## src/rtl/mem_port_arbiter_pkg.sv

```systemverilog
// Shared types for the unified-memory port arbiter: memory op encoding,
// arbiter state and port identifiers.
package mem_port_arbiter_pkg;

   typedef enum logic [2:0] {
      MEM_B  = 3'd0,
      MEM_H  = 3'd1,
      MEM_W  = 3'd2,
      MEM_BU = 3'd4,
      MEM_HU = 3'd5
   } mem_op_t;

   typedef enum logic {ARB_IDLE, ARB_BUSY} arb_state_t;

   typedef enum logic {PORT_IF, PORT_D} arb_port_t;

   // Bits needed to hold 0..max_val, never less than one.
   function automatic int unsigned cnt_width(input int unsigned max_val);
      return (max_val < 2) ? 1 : $clog2(max_val + 1);
   endfunction

endpackage

```

## src/rtl/mem_port_arbiter_pick.sv

```systemverilog
// Grant selection: masks requests whose done is showing, prefers the data
// port and forces a fetch grant once the data port has won too often.
module mem_arb_pick
   import mem_port_arbiter_pkg::*;
#(
   parameter int unsigned STARVE_LIMIT = 4
) (
   input  logic      clk,
   input  logic      resetn,
   input  logic      arb_idle,
   input  logic      if_req,
   input  logic      d_req,
   input  logic      if_done,
   input  logic      d_done,
   output logic      grant_valid_c,
   output arb_port_t grant_port_c
);

   localparam int unsigned CW = cnt_width(STARVE_LIMIT);

   logic [CW-1:0] starve_q, starve_d;
   logic          if_elig, d_elig, force_if;

   always_comb begin
      if_elig       = arb_idle & if_req & ~if_done;
      d_elig        = arb_idle & d_req & ~d_done;
      force_if      = (starve_q == CW'(STARVE_LIMIT));
      grant_valid_c = if_elig | d_elig;
      grant_port_c  = (d_elig & ~(if_elig & force_if)) ? PORT_D : PORT_IF;

      // Counts data wins while fetch waits; saturates at the limit.
      starve_d = starve_q;
      if (!if_req) begin
         starve_d = '0;
      end else if (grant_valid_c && grant_port_c == PORT_IF) begin
         starve_d = '0;
      end else if (grant_valid_c && !force_if) begin
         starve_d = starve_q + CW'(1);
      end
   end

   always_ff @(posedge clk or negedge resetn) begin
      if (!resetn) starve_q <= '0;
      else         starve_q <= starve_d;
   end

endmodule

```

## src/rtl/mem_port_arbiter.sv

```systemverilog
// Shares one fixed-latency data_memory between the fetch and load/store
// ports; one access in flight, done pulse and held read data per port.
module mem_port_arbiter
   import mem_port_arbiter_pkg::*;
#(
   parameter int unsigned MEM_LATENCY  = 1,
   parameter int unsigned STARVE_LIMIT = 4,
   parameter int unsigned XLEN         = 32
) (
   input  logic            clk,
   input  logic            resetn,
   input  logic            if_req,
   input  logic [XLEN-1:0] if_addr,
   output logic [XLEN-1:0] if_rdata,
   output logic            if_done,
   output logic            if_stall,
   input  logic            d_req,
   input  logic            d_wr_en,
   input  mem_op_t         d_op,
   input  logic [XLEN-1:0] d_addr,
   input  logic [XLEN-1:0] d_wdata,
   output logic [XLEN-1:0] d_rdata,
   output logic            d_done,
   output logic            d_stall,
   output logic            mem_wr_en,
   output mem_op_t         mem_op,
   output logic [XLEN-1:0] mem_addr,
   output logic [XLEN-1:0] mem_data_in,
   input  logic [XLEN-1:0] mem_data_out
);

   if (MEM_LATENCY < 1) begin : g_bad_latency
      $error("MEM_LATENCY must be >= 1");
   end

   localparam int unsigned LW = cnt_width(MEM_LATENCY);

   arb_state_t      state_q, state_d;
   arb_port_t       port_q, port_d;
   logic            wr_q, wr_d;
   mem_op_t         op_q, op_d;
   logic [XLEN-1:0] addr_q, addr_d;
   logic [XLEN-1:0] wdata_q, wdata_d;
   logic [LW-1:0]   lat_q, lat_d;
   logic            strobe_q, strobe_d;
   logic            if_done_q, if_done_d;
   logic            d_done_q, d_done_d;
   logic [XLEN-1:0] if_rdata_q, if_rdata_d;
   logic [XLEN-1:0] d_rdata_q, d_rdata_d;
   logic            grant_valid;
   arb_port_t       grant_port;

   mem_arb_pick #(.STARVE_LIMIT(STARVE_LIMIT)) u_pick (
      .clk           (clk),
      .resetn        (resetn),
      .arb_idle      (state_q == ARB_IDLE),
      .if_req        (if_req),
      .d_req         (d_req),
      .if_done       (if_done_q),
      .d_done        (d_done_q),
      .grant_valid_c (grant_valid),
      .grant_port_c  (grant_port)
   );

   // Next state: sample winner at grant, count latency, strobe and capture at the end.
   always_comb begin
      state_d    = state_q;
      port_d     = port_q;
      wr_d       = wr_q;
      op_d       = op_q;
      addr_d     = addr_q;
      wdata_d    = wdata_q;
      lat_d      = lat_q;
      strobe_d   = 1'b0;
      if_done_d  = 1'b0;
      d_done_d   = 1'b0;
      if_rdata_d = if_rdata_q;
      d_rdata_d  = d_rdata_q;
      case (state_q)
         ARB_IDLE: begin
            if (grant_valid) begin
               state_d = ARB_BUSY;
               port_d  = grant_port;
               lat_d   = LW'(MEM_LATENCY - 1);
               if (grant_port == PORT_D) begin
                  addr_d   = d_addr;
                  op_d     = d_op;
                  wr_d     = d_wr_en;
                  wdata_d  = d_wdata;
                  strobe_d = d_wr_en && (MEM_LATENCY == 1);
               end else begin
                  addr_d = if_addr;
                  op_d   = MEM_W;
                  wr_d   = 1'b0;
               end
            end
         end
         ARB_BUSY: begin
            if (lat_q == '0) begin
               state_d = ARB_IDLE;
               if (port_q == PORT_IF) begin
                  if_done_d  = 1'b1;
                  if_rdata_d = mem_data_out;
               end else begin
                  d_done_d = 1'b1;
                  if (!wr_q) d_rdata_d = mem_data_out;
               end
            end else begin
               lat_d    = lat_q - LW'(1);
               strobe_d = wr_q && (lat_q == LW'(1));
            end
         end
         default: state_d = ARB_IDLE;
      endcase
   end

   always_ff @(posedge clk or negedge resetn) begin
      if (!resetn) begin
         state_q    <= ARB_IDLE;
         port_q     <= PORT_IF;
         wr_q       <= 1'b0;
         op_q       <= MEM_W;
         addr_q     <= '0;
         wdata_q    <= '0;
         lat_q      <= '0;
         strobe_q   <= 1'b0;
         if_done_q  <= 1'b0;
         d_done_q   <= 1'b0;
         if_rdata_q <= '0;
         d_rdata_q  <= '0;
      end else begin
         state_q    <= state_d;
         port_q     <= port_d;
         wr_q       <= wr_d;
         op_q       <= op_d;
         addr_q     <= addr_d;
         wdata_q    <= wdata_d;
         lat_q      <= lat_d;
         strobe_q   <= strobe_d;
         if_done_q  <= if_done_d;
         d_done_q   <= d_done_d;
         if_rdata_q <= if_rdata_d;
         d_rdata_q  <= d_rdata_d;
      end
   end

   assign mem_wr_en   = strobe_q;
   assign mem_op      = op_q;
   assign mem_addr    = addr_q;
   assign mem_data_in = wdata_q;
   assign if_done     = if_done_q;
   assign d_done      = d_done_q;
   assign if_rdata    = if_rdata_q;
   assign d_rdata     = d_rdata_q;
   assign if_stall    = if_req & ~if_done_q;
   assign d_stall     = d_req & ~d_done_q;

endmodule

```

## config.mk

```make
export PLATFORM = asap7
export DESIGN_NAME = mem_port_arbiter
export DESIGN_NICKNAME = d
export VERILOG_FILES = /design/src/rtl/mem_port_arbiter_pkg.sv /design/src/rtl/mem_port_arbiter_pick.sv /design/src/rtl/mem_port_arbiter.sv
export SDC_FILE = /design/constraint.sdc
export NUM_CORES = 1
export LEC_CHECK = 0
export BUFFER_PORTS_ARGS = -buffer_cell BUFx2_ASAP7_75t_R
export CAP_MARGIN = 10
export CORE_MARGIN = 1.5
export CORE_UTILIZATION = 51
export CORNER = BC
export DETAILED_ROUTE_END_ITERATION = 8
export GPL_TIMING_DRIVEN = 0
export PLACE_DENSITY = 0.82
export SYNTH_ARGS = -nofsm -noshare
export SYNTH_HDL_FRONTEND = slang
export SYNTH_HIERARCHICAL = 1
export SYNTH_MINIMUM_KEEP_SIZE = 0
export SYNTH_SLANG_ARGS = --single-unit
```

## constraint.sdc

```tcl
# times in ps, capacitances in fF
create_clock -name clk -period 250 [get_ports clk]
set_input_delay 0 -clock clk [delete_from_list [all_inputs] [get_ports clk]]
set_output_delay 0 -clock clk [all_outputs]
set_load 5 [all_outputs]
```

==> flow_metrics.py, run 1 <==
metrics = {
    "timing": {
        "hold_ws_ps": -1.83,
        "fin_worst_skew_ps": 4.41,
        "fin_crit_sh_pct": 101,
        "fmax_mhz": 3950,
        "tightestPinTransition_ps": 127,
        "hold_violations": 5,
        "relSlewSlack_pct": 60.3,
        "final_max_slew_viol_count": 0,
        "setup_viol": 13,
        "setup_tns_ps": -16.6,
        "setup_ws_ps": -3.30,
        "fin_crit_ps": 253,
    },
    "synthesis": {
        "synth-xor-area-share_pct": 0,
        "syn_inst": 685,
        "synth_ff_type": "DFFASRHQNx1",
        "yosysUniqueCellTypes": 23,
        "yosysWarnings": 33,
        "async_flop_share_pct": 100,
        "postSynthAreaPerCell_um2": 0.138,
        "synth_fa_ha_area_share_pct": 0,
        "seq_area_frac_synth_pct": 56.0,
        "synth_compound_area_share_pct": 18.0,
        "synth-simple-area-share_pct": 14.3,
        "synthesis.area_um2": 94.8,
        "ys_ff_latch": 140,
        "synth_comb_area_leader": "compound AO/OA/AOI/OAI gates",
    },
    "floorplanning": {
        "die_w_um": 16.6,
        "die_area_um2": 277,
        "rows": 50,
        "fp.coreArea_um2": 184,
        "start_util_pct": 51.6,
        "die-height_um": 16.6,
        "io-pin-count": 272,
    },
    "global_routing": {
        "track_usage_pct": 13.5,
        "grt_max_degree": 42,
        "gr-total-overflow": 0,
        "grt_pass1_vias": 8956,
        "grt_pass1_wl_um": 4730,
    },
    "worst_setup_path": {
        "end_kind": "flop",
        "path_max_fanout": 10,
        "worstPathArrival_ps": 302,
        "required_ps": 298,
        "crit_path_start_kind": "flop",
        "path_class": "flop to flop",
    },
    "power_and_ir_drop": {
        "total_power_mw": 5.61,
        "power_leakage_nw": 87.9,
        "power_density_nw_per_um2": 33000,
        "vdd_ir_drop_max_mv": 10.8,
    },
    "clock_network": {
        "cts_tree": "done",
        "cts_buffers": 17,
        "path_clk_slew_ps": 13,
        "insertion_delay_ps": 64,
        "clock-sinks": 140,
        "clock_path_buffers": 2,
        "ctsRootBufferMaster": "BUFx4",
        "htree_levels": 4,
    },
    "layout": {
        "fin_nets": 1801,
        "drive_gt1_share_pct": 58.3,
        "area_growth_pct": 79.6,
        "seqCellArea_um2": 53.1,
        "multi_input_area_um2": 30.7,
        "fill_cells": 445,
        "num_antenna_cells": 0,
    },
    "drt": {
        "drc": 0,
        "post_drt_wl_per_cell_um": 2.56,
        "firstDrtPassIters": 4,
        "drt-m2-wl_um": 1050,
        "wl_m3_um": 2370,
        "viasPerCell": 6.83,
        "vias": 12200,
        "wl_m4_um": 753,
        "postRouteAntennaNets": 0,
        "drtIter0Drc": 374,
        "totalWireLength_um": 4560,
    },
    "place": {
        "gp_routability_congestion": 0.581,
        "numPortBuffers": 271,
        "dpl.hpwl_um": 1930,
    },
    "job": {
        "maxCapViolCount": 0,
    },
    "hold_path": {
        "hp-class": "input pin to flop",
    },
    "status": {
        "status": "finished, violations left",
        "violations": "hold timing, setup timing",
    },
}
-- layout make-up --
type / instances / area share (%)
Inverter: 177 / 4.60
Sequential cell: 140 / 31.2
Timing Repair Buffer: 823 / 35.7
Clock inverter: 13 / 0.994
Tap cell: 100 / 1.71
Multi-Input combinational cell: 325 / 18.1
Buffer: 41 / 1.88
Tie cell: 140 / 3.60
Clock buffer: 19 / 2.22
-- path summary, 6_finish.rpt --
kind | slack, ps | endpoint | from | cells after the start
worst max-delay path | -3 | mem_addr[19]$_DFFE_PN0P_ | u_pick/starve_q[1]$_DFFE_PN0P_ | 9
worst min-delay path | -2 | mem_addr[9]$_DFFE_PN0P_ | if_addr[9] | 7
worst max register to register | -3 | mem_addr[19]$_DFFE_PN0P_ | u_pick/starve_q[1]$_DFFE_PN0P_ | 9
worst min register to register | 41 | mem_addr[23]$_DFFE_PN0P_ | mem_addr[23]$_DFFE_PN0P_ | 1
max in group asynchronous | 121 | mem_op[1]$_DFFE_PN1P_ | resetn | 8
min in group asynchronous | 12 | d_rdata[18]$_DFFE_PN0P_ | resetn | 6
-- cell usage in the layout (no fill, tap or decap), types with 2 or more instances in the layout --
| cell | synthesis | routed |
|---|---|---|
| BUFx10 | 0 | 16 |
| NAND2x1 | 36 | 36 |
| OR3x1 | 3 | 3 |
| DFFASRHQNx1 | 140 | 140 |
| AND2x2 | 35 | 34 |
| AND3x1 | 70 | 69 |
| INVx2 | 5 | 6 |
| AND4x1 | 2 | 2 |
| TIEHIx1 | 2 | 140 |
| INVx1 | 172 | 171 |
| OR2x2 | 3 | 3 |
| INVx4 | 0 | 5 |
| OA211x2 | 33 | 33 |
| OA21x2 | 2 | 2 |
| CKINVDCx5p33 | 0 | 2 |
| BUFx16f | 0 | 3 |
| AO21x1 | 102 | 102 |
| AOI21x1 | 33 | 33 |
| BUFx3 | 4 | 13 |
| BUFx2 | 36 | 847 |
| INVx5 | 0 | 6 |
-- sequential cells by signal, summed over array words and instances, names as in the netlist --
signal,cells
d_rdata,32
if_rdata,32
mem_addr,32
mem_data_in,32
mem_op,3
u_pick/starve_q,3
d_done,1
if_done,1
mem_wr_en,1
port_q,1
state_q,1
wr_q,1
-- per-stage QoR --
stage,hold WS (ps),cells,utilization (%),instance area (um^2),worst slack (ps)
after floorplan,-25.8,823,-,101,14.6
after global placement,14.6,1194,67.2,123,6.05
after detailed placement,9.29,1197,67.7,124,10.9
after CTS,-39.3,1478,80.6,148,2.52
after global routing,-2.39,1778,92.6,170,-5.38
final,-1.83,1778,92.6,170,-3.30
-- logic make-up (layout without fill, tap and decap cells) --
family	after synthesis	in the layout
simple gates	153	153
buf+inv	218	1073
flops	140	140
compound gates	172	172
other cells	2	140
-- where the power goes --
part | switching, mW | total (mW) | internal (mW)
sequential | 0.219 | 1.61 | 1.39
combinational | 1.85 | 3.13 | 1.28
clock | 0.407 | 0.867 | 0.459
-- synth_stat cells, drive strengths merged (2+ instances only) --
cell type / number / area share (%)
OA21: 2 / 0.22
OA211: 33 / 4.1
OR2: 3 / 0.28
OR3: 3 / 0.28
AOI21: 33 / 4.1
AND4: 3 / 0.34
INV: 177 / 8.2
AO21: 102 / 9.4
AND3: 70 / 6.5
DFFASRHQN: 140 / 56
BUF: 41 / 3.3
AND2: 35 / 3.2
NAND2: 37 / 3.5
TIEHI: 2 / 0.092
-- critical path, cell delays in order, from the launching register on --
cell,delay (ps)
DFFASRHQNx1,48
INVx2,10
OR3x1,27
OR3x1,23
AND4x1,14
BUFx3,18
BUFx2,29
BUFx3,26
OA211x2,26
AOI21x1,12
-- metal layers --
metal / up-vias / part of all wire, % / track usage, %
M2: 5988 / 23 / 24.0
M7: - / 0 / 0
M5: 2 / 8.4 / 5.92
M1: 3952 / - / -
M4: 393 / 17 / 6.98
M6: 0 / 0 / 0
M3: 1815 / 52 / 28.9
-- timing repair --
item | in CTS | in global routing
endpoints found under the setup margin | 0 | 50
setup buffers | 0 | 3
hold endpoints to repair | 198 | 83
gates resized for setup | 0 | 8
hold buffers | 249 | 297
No activity file was read; power rests on OpenSTA's default activity.
==> inputs of run 2 (changes only) <==
--- a/config.mk
+++ b/config.mk
@@ -15,6 +15,4 @@
 export PLACE_DENSITY = 0.82
 export SYNTH_ARGS = -nofsm -noshare
 export SYNTH_HDL_FRONTEND = slang
-export SYNTH_HIERARCHICAL = 1
-export SYNTH_MINIMUM_KEEP_SIZE = 0
 export SYNTH_SLANG_ARGS = --single-unit
==> run 2 against run 1 <==
The run ends with hold timing unresolved. Total power grew 11%. Fmax grew 4.0%. Critical path type unchanged. Design area shrank 3.9%.
==> flow_metrics.py, run 2 <==
metrics = {
    "status": {
        "status": "finished, violations left",
        "violations": "hold timing",
    },
    "drt": {
        "post_drt_wl_per_cell_um": 2.44,
        "firstDrtPassIters": 4,
        "drt-m2-wl_um": 923,
        "drtIter0Drc": 348,
        "wl_m3_um": 2150,
        "wl_m4_um": 582,
        "postRouteAntennaNets": 0,
        "drc": 0,
        "viasPerCell": 6.42,
        "vias": 10600,
        "totalWireLength_um": 4040,
    },
    "clock_network": {
        "clock-sinks": 140,
        "cts_setup_buffers": 0,
        "cts_tree": "done",
        "htree_levels": 4,
        "insertion_delay_ps": 62,
        "clock_path_buffers": 2,
        "post_cts_resized": 0,
        "ctsHoldBuffers": 230,
        "path_clk_slew_ps": 12,
        "ctsRootBufferMaster": "BUFx4",
        "cts_buffers": 17,
    },
    "worst_setup_path": {
        "crit_start": "u_pick.starve_q[1]$_DFFE_PN0P_",
        "end_kind": "flop",
        "required_ps": 298,
        "crit_path_start_kind": "flop",
        "cp_slowest_cell": "OR5x2",
        "crit_top_cell": "BUFx2",
        "timing.rr.start": "u_pick.starve_q[1]$_DFFE_PN0P_",
        "crit_chain": "INVx1, OR5x2, AOI21x1, BUFx3, AO221x2, BUFx2, BUFx2, BUFx2",
        "worstPathArrival_ps": 292,
        "max_stage_delay_ps": 53,
        "path_max_fanout": 10,
        "path_class": "flop to flop",
    },
    "global_routing": {
        "track_usage_pct": 13.0,
        "grt_pass1_wl_um": 4330,
        "grt_max_degree": 42,
        "grt_pass1_vias": 8189,
        "gr-total-overflow": 0,
    },
    "synthesis": {
        "syn_inst": 605,
        "postSynthAreaPerCell_um2": 0.151,
        "yosys-top-cells-area": "DFFASRHQNx1 58%, INVx1 6.7%, AO21x1 6.7%",
        "ys_ff_latch": 140,
        "synth_common_cells": "141 x INVx1, 140 x DFFASRHQNx1, 70 x AO21x1",
        "yosysWarnings": 1,
        "seq_area_frac_synth_pct": 58.0,
        "async_flop_share_pct": 100,
        "yosysTopAreaCell": "DFFASRHQNx1",
        "yosysUniqueCellTypes": 29,
        "synth_ff_type": "DFFASRHQNx1",
        "synthesis.area_um2": 91.5,
        "synth_most_common_cell": "INVx1",
        "synth_top_area_share_pct": 58.0,
    },
    "layout": {
        "stdcell_count": 1655,
        "final_common_cell": "BUFx2",
        "drive_gt1_share_pct": 61.3,
        "area_growth_pct": 78.8,
        "fill_cells": 499,
        "final_cell_mix": "795 x BUFx2, 141 x INVx1, 140 x DFFASRHQNx1, 140 x TIEHIx1, 70 x AO21x1",
        "num_antenna_cells": 0,
        "fin_nets": 1681,
    },
    "timing": {
        "hold_violations": 7,
        "fin_crit_sh_pct": 97.5,
        "setup_tns_ps": 0,
        "relSlewSlack_pct": 67.3,
        "fin_worst_skew_ps": 3.64,
        "rsz0062_at_grt": "false",
        "fin_crit_ps": 244,
        "final_max_slew_viol_count": 0,
        "setup_viol": 0,
        "hold_ws_ps": -32.2,
        "tightestPinTransition_ps": 105,
        "fmax_mhz": 4100,
    },
    "floorplanning": {
        "die-height_um": 16.4,
        "fp.coreArea_um2": 176,
        "die_area_um2": 269,
        "start_util_pct": 51.8,
        "rows": 49,
        "io-pin-count": 272,
        "die_w_um": 16.4,
    },
    "power_and_ir_drop": {
        "power_density_nw_per_um2": 38200,
        "vdd_ir_drop_max_mv": 11.2,
        "power_leakage_nw": 81.1,
    },
    "place": {
        "gp_routability_congestion": 0.583,
        "dp_cells": 1116,
        "dpl.hpwl_um": 1820,
        "numPortBuffers": 271,
    },
    "hold_path": {
        "worstHoldStart": "d_addr[13]",
        "hp-class": "input pin to flop",
    },
    "job": {
        "maxCapViolCount": 0,
    },
}
-- run 2: cell count changes in the layout (fill, tap and decap cells not counted), moves of 32 or more --
cell     delta
NOR2x1     +66
OA211x2    -32
AOI21x1    -32
BUFx2      -52
AO21x1     -32
NAND2x1    -36
AND3x1     -36
-- run 2: kinds of logic (layout without fill, tap and decap cells) --
kind of cell    Yosys count  after routing  synth area share, %
compound gates          143            143                 17.0
buf+inv                 177            990                 10.9
flops                   140            140                 58.0
other cells               1            140               0.0478
simple gates            144            144                 14.0
-- run 2: power by group --
group	leakage (nW)	switching [mW]	total, mW	internal, mW
clock	4.98	0.369	0.920	0.550
combinational	60.1	1.93	3.63	1.70
sequential	16.0	0.259	1.69	1.43
total	81.1	2.56	6.24	3.68
-- run 2: area by class of cell --
| cell class | count | area [um^2] | share of cell area [%] |
|---|---|---|---|
| clock buffers | 24 | 4.78 | 2.92 |
| multi-input cells | 287 | 28.4 | 17.4 |
| plain buffers | 35 | 3.73 | 2.28 |
| clock inverters | 7 | 0.598 | 0.365 |
| well taps | 98 | 2.86 | 1.75 |
| repair buffers | 782 | 57.8 | 35.3 |
| tie cells | 140 | 6.12 | 3.74 |
| flip-flops and latches | 140 | 53.1 | 32.4 |
| inverters | 142 | 6.23 | 3.81 |
-- run 2: path summary, 6_finish.rpt --
kind                                                 end  slack (ps)  cells past startpoint
worst max-delay path            mem_addr[19]$_DFFE_PN0P_           6                      8
max in group asynchronous          mem_op[1]$_DFFE_PN1P_         115                      8
min in group asynchronous         d_rdata[9]$_DFFE_PN0P_          13                      6
worst min-delay path            mem_addr[13]$_DFFE_PN0P_         -32                      3
worst max register to register  mem_addr[19]$_DFFE_PN0P_           6                      8
worst min register to register          d_done$_DFF_PN0_          39                      1
-- run 2: through the flow --
step	area, um^2	worst slack (ps)	hold slack [ps]	total power, mW	util (%)
2_1_floorplan	97.6	64.9	-25.8	3.70	-
3_3_place_gp	120	2.19	12.9	4.40	68.1
3_5_place_dp	121	52.5	7.91	4.42	68.7
4_1_cts	143	36.9	-46.1	5.56	81.2
5_1_grt	164	4.52	-34.1	6.36	92.7
6_report	164	6.36	-32.2	6.24	92.7
-- run 2: worst max-delay path: cells and delay by family (launching register included) --
family | cells | cell delay, ps
buffers and inverters | 5 | 78
AO/OA/AOI/OAI | 2 | 43
flip-flops | 1 | 52
AND/OR/NAND/NOR | 1 | 53
-- run 2: layer usage --
metal | up-vias | GRT usage (%) | share of wire [%]
M1 | 3645 | - | -
M2 | 5322 | 23.6 | 23
M3 | 1340 | 27.1 | 53
M4 | 318 | 6.22 | 14
M5 | 0 | 7.14 | 9.5
M6 | 0 | 0 | 0
M7 | - | 0 | 0
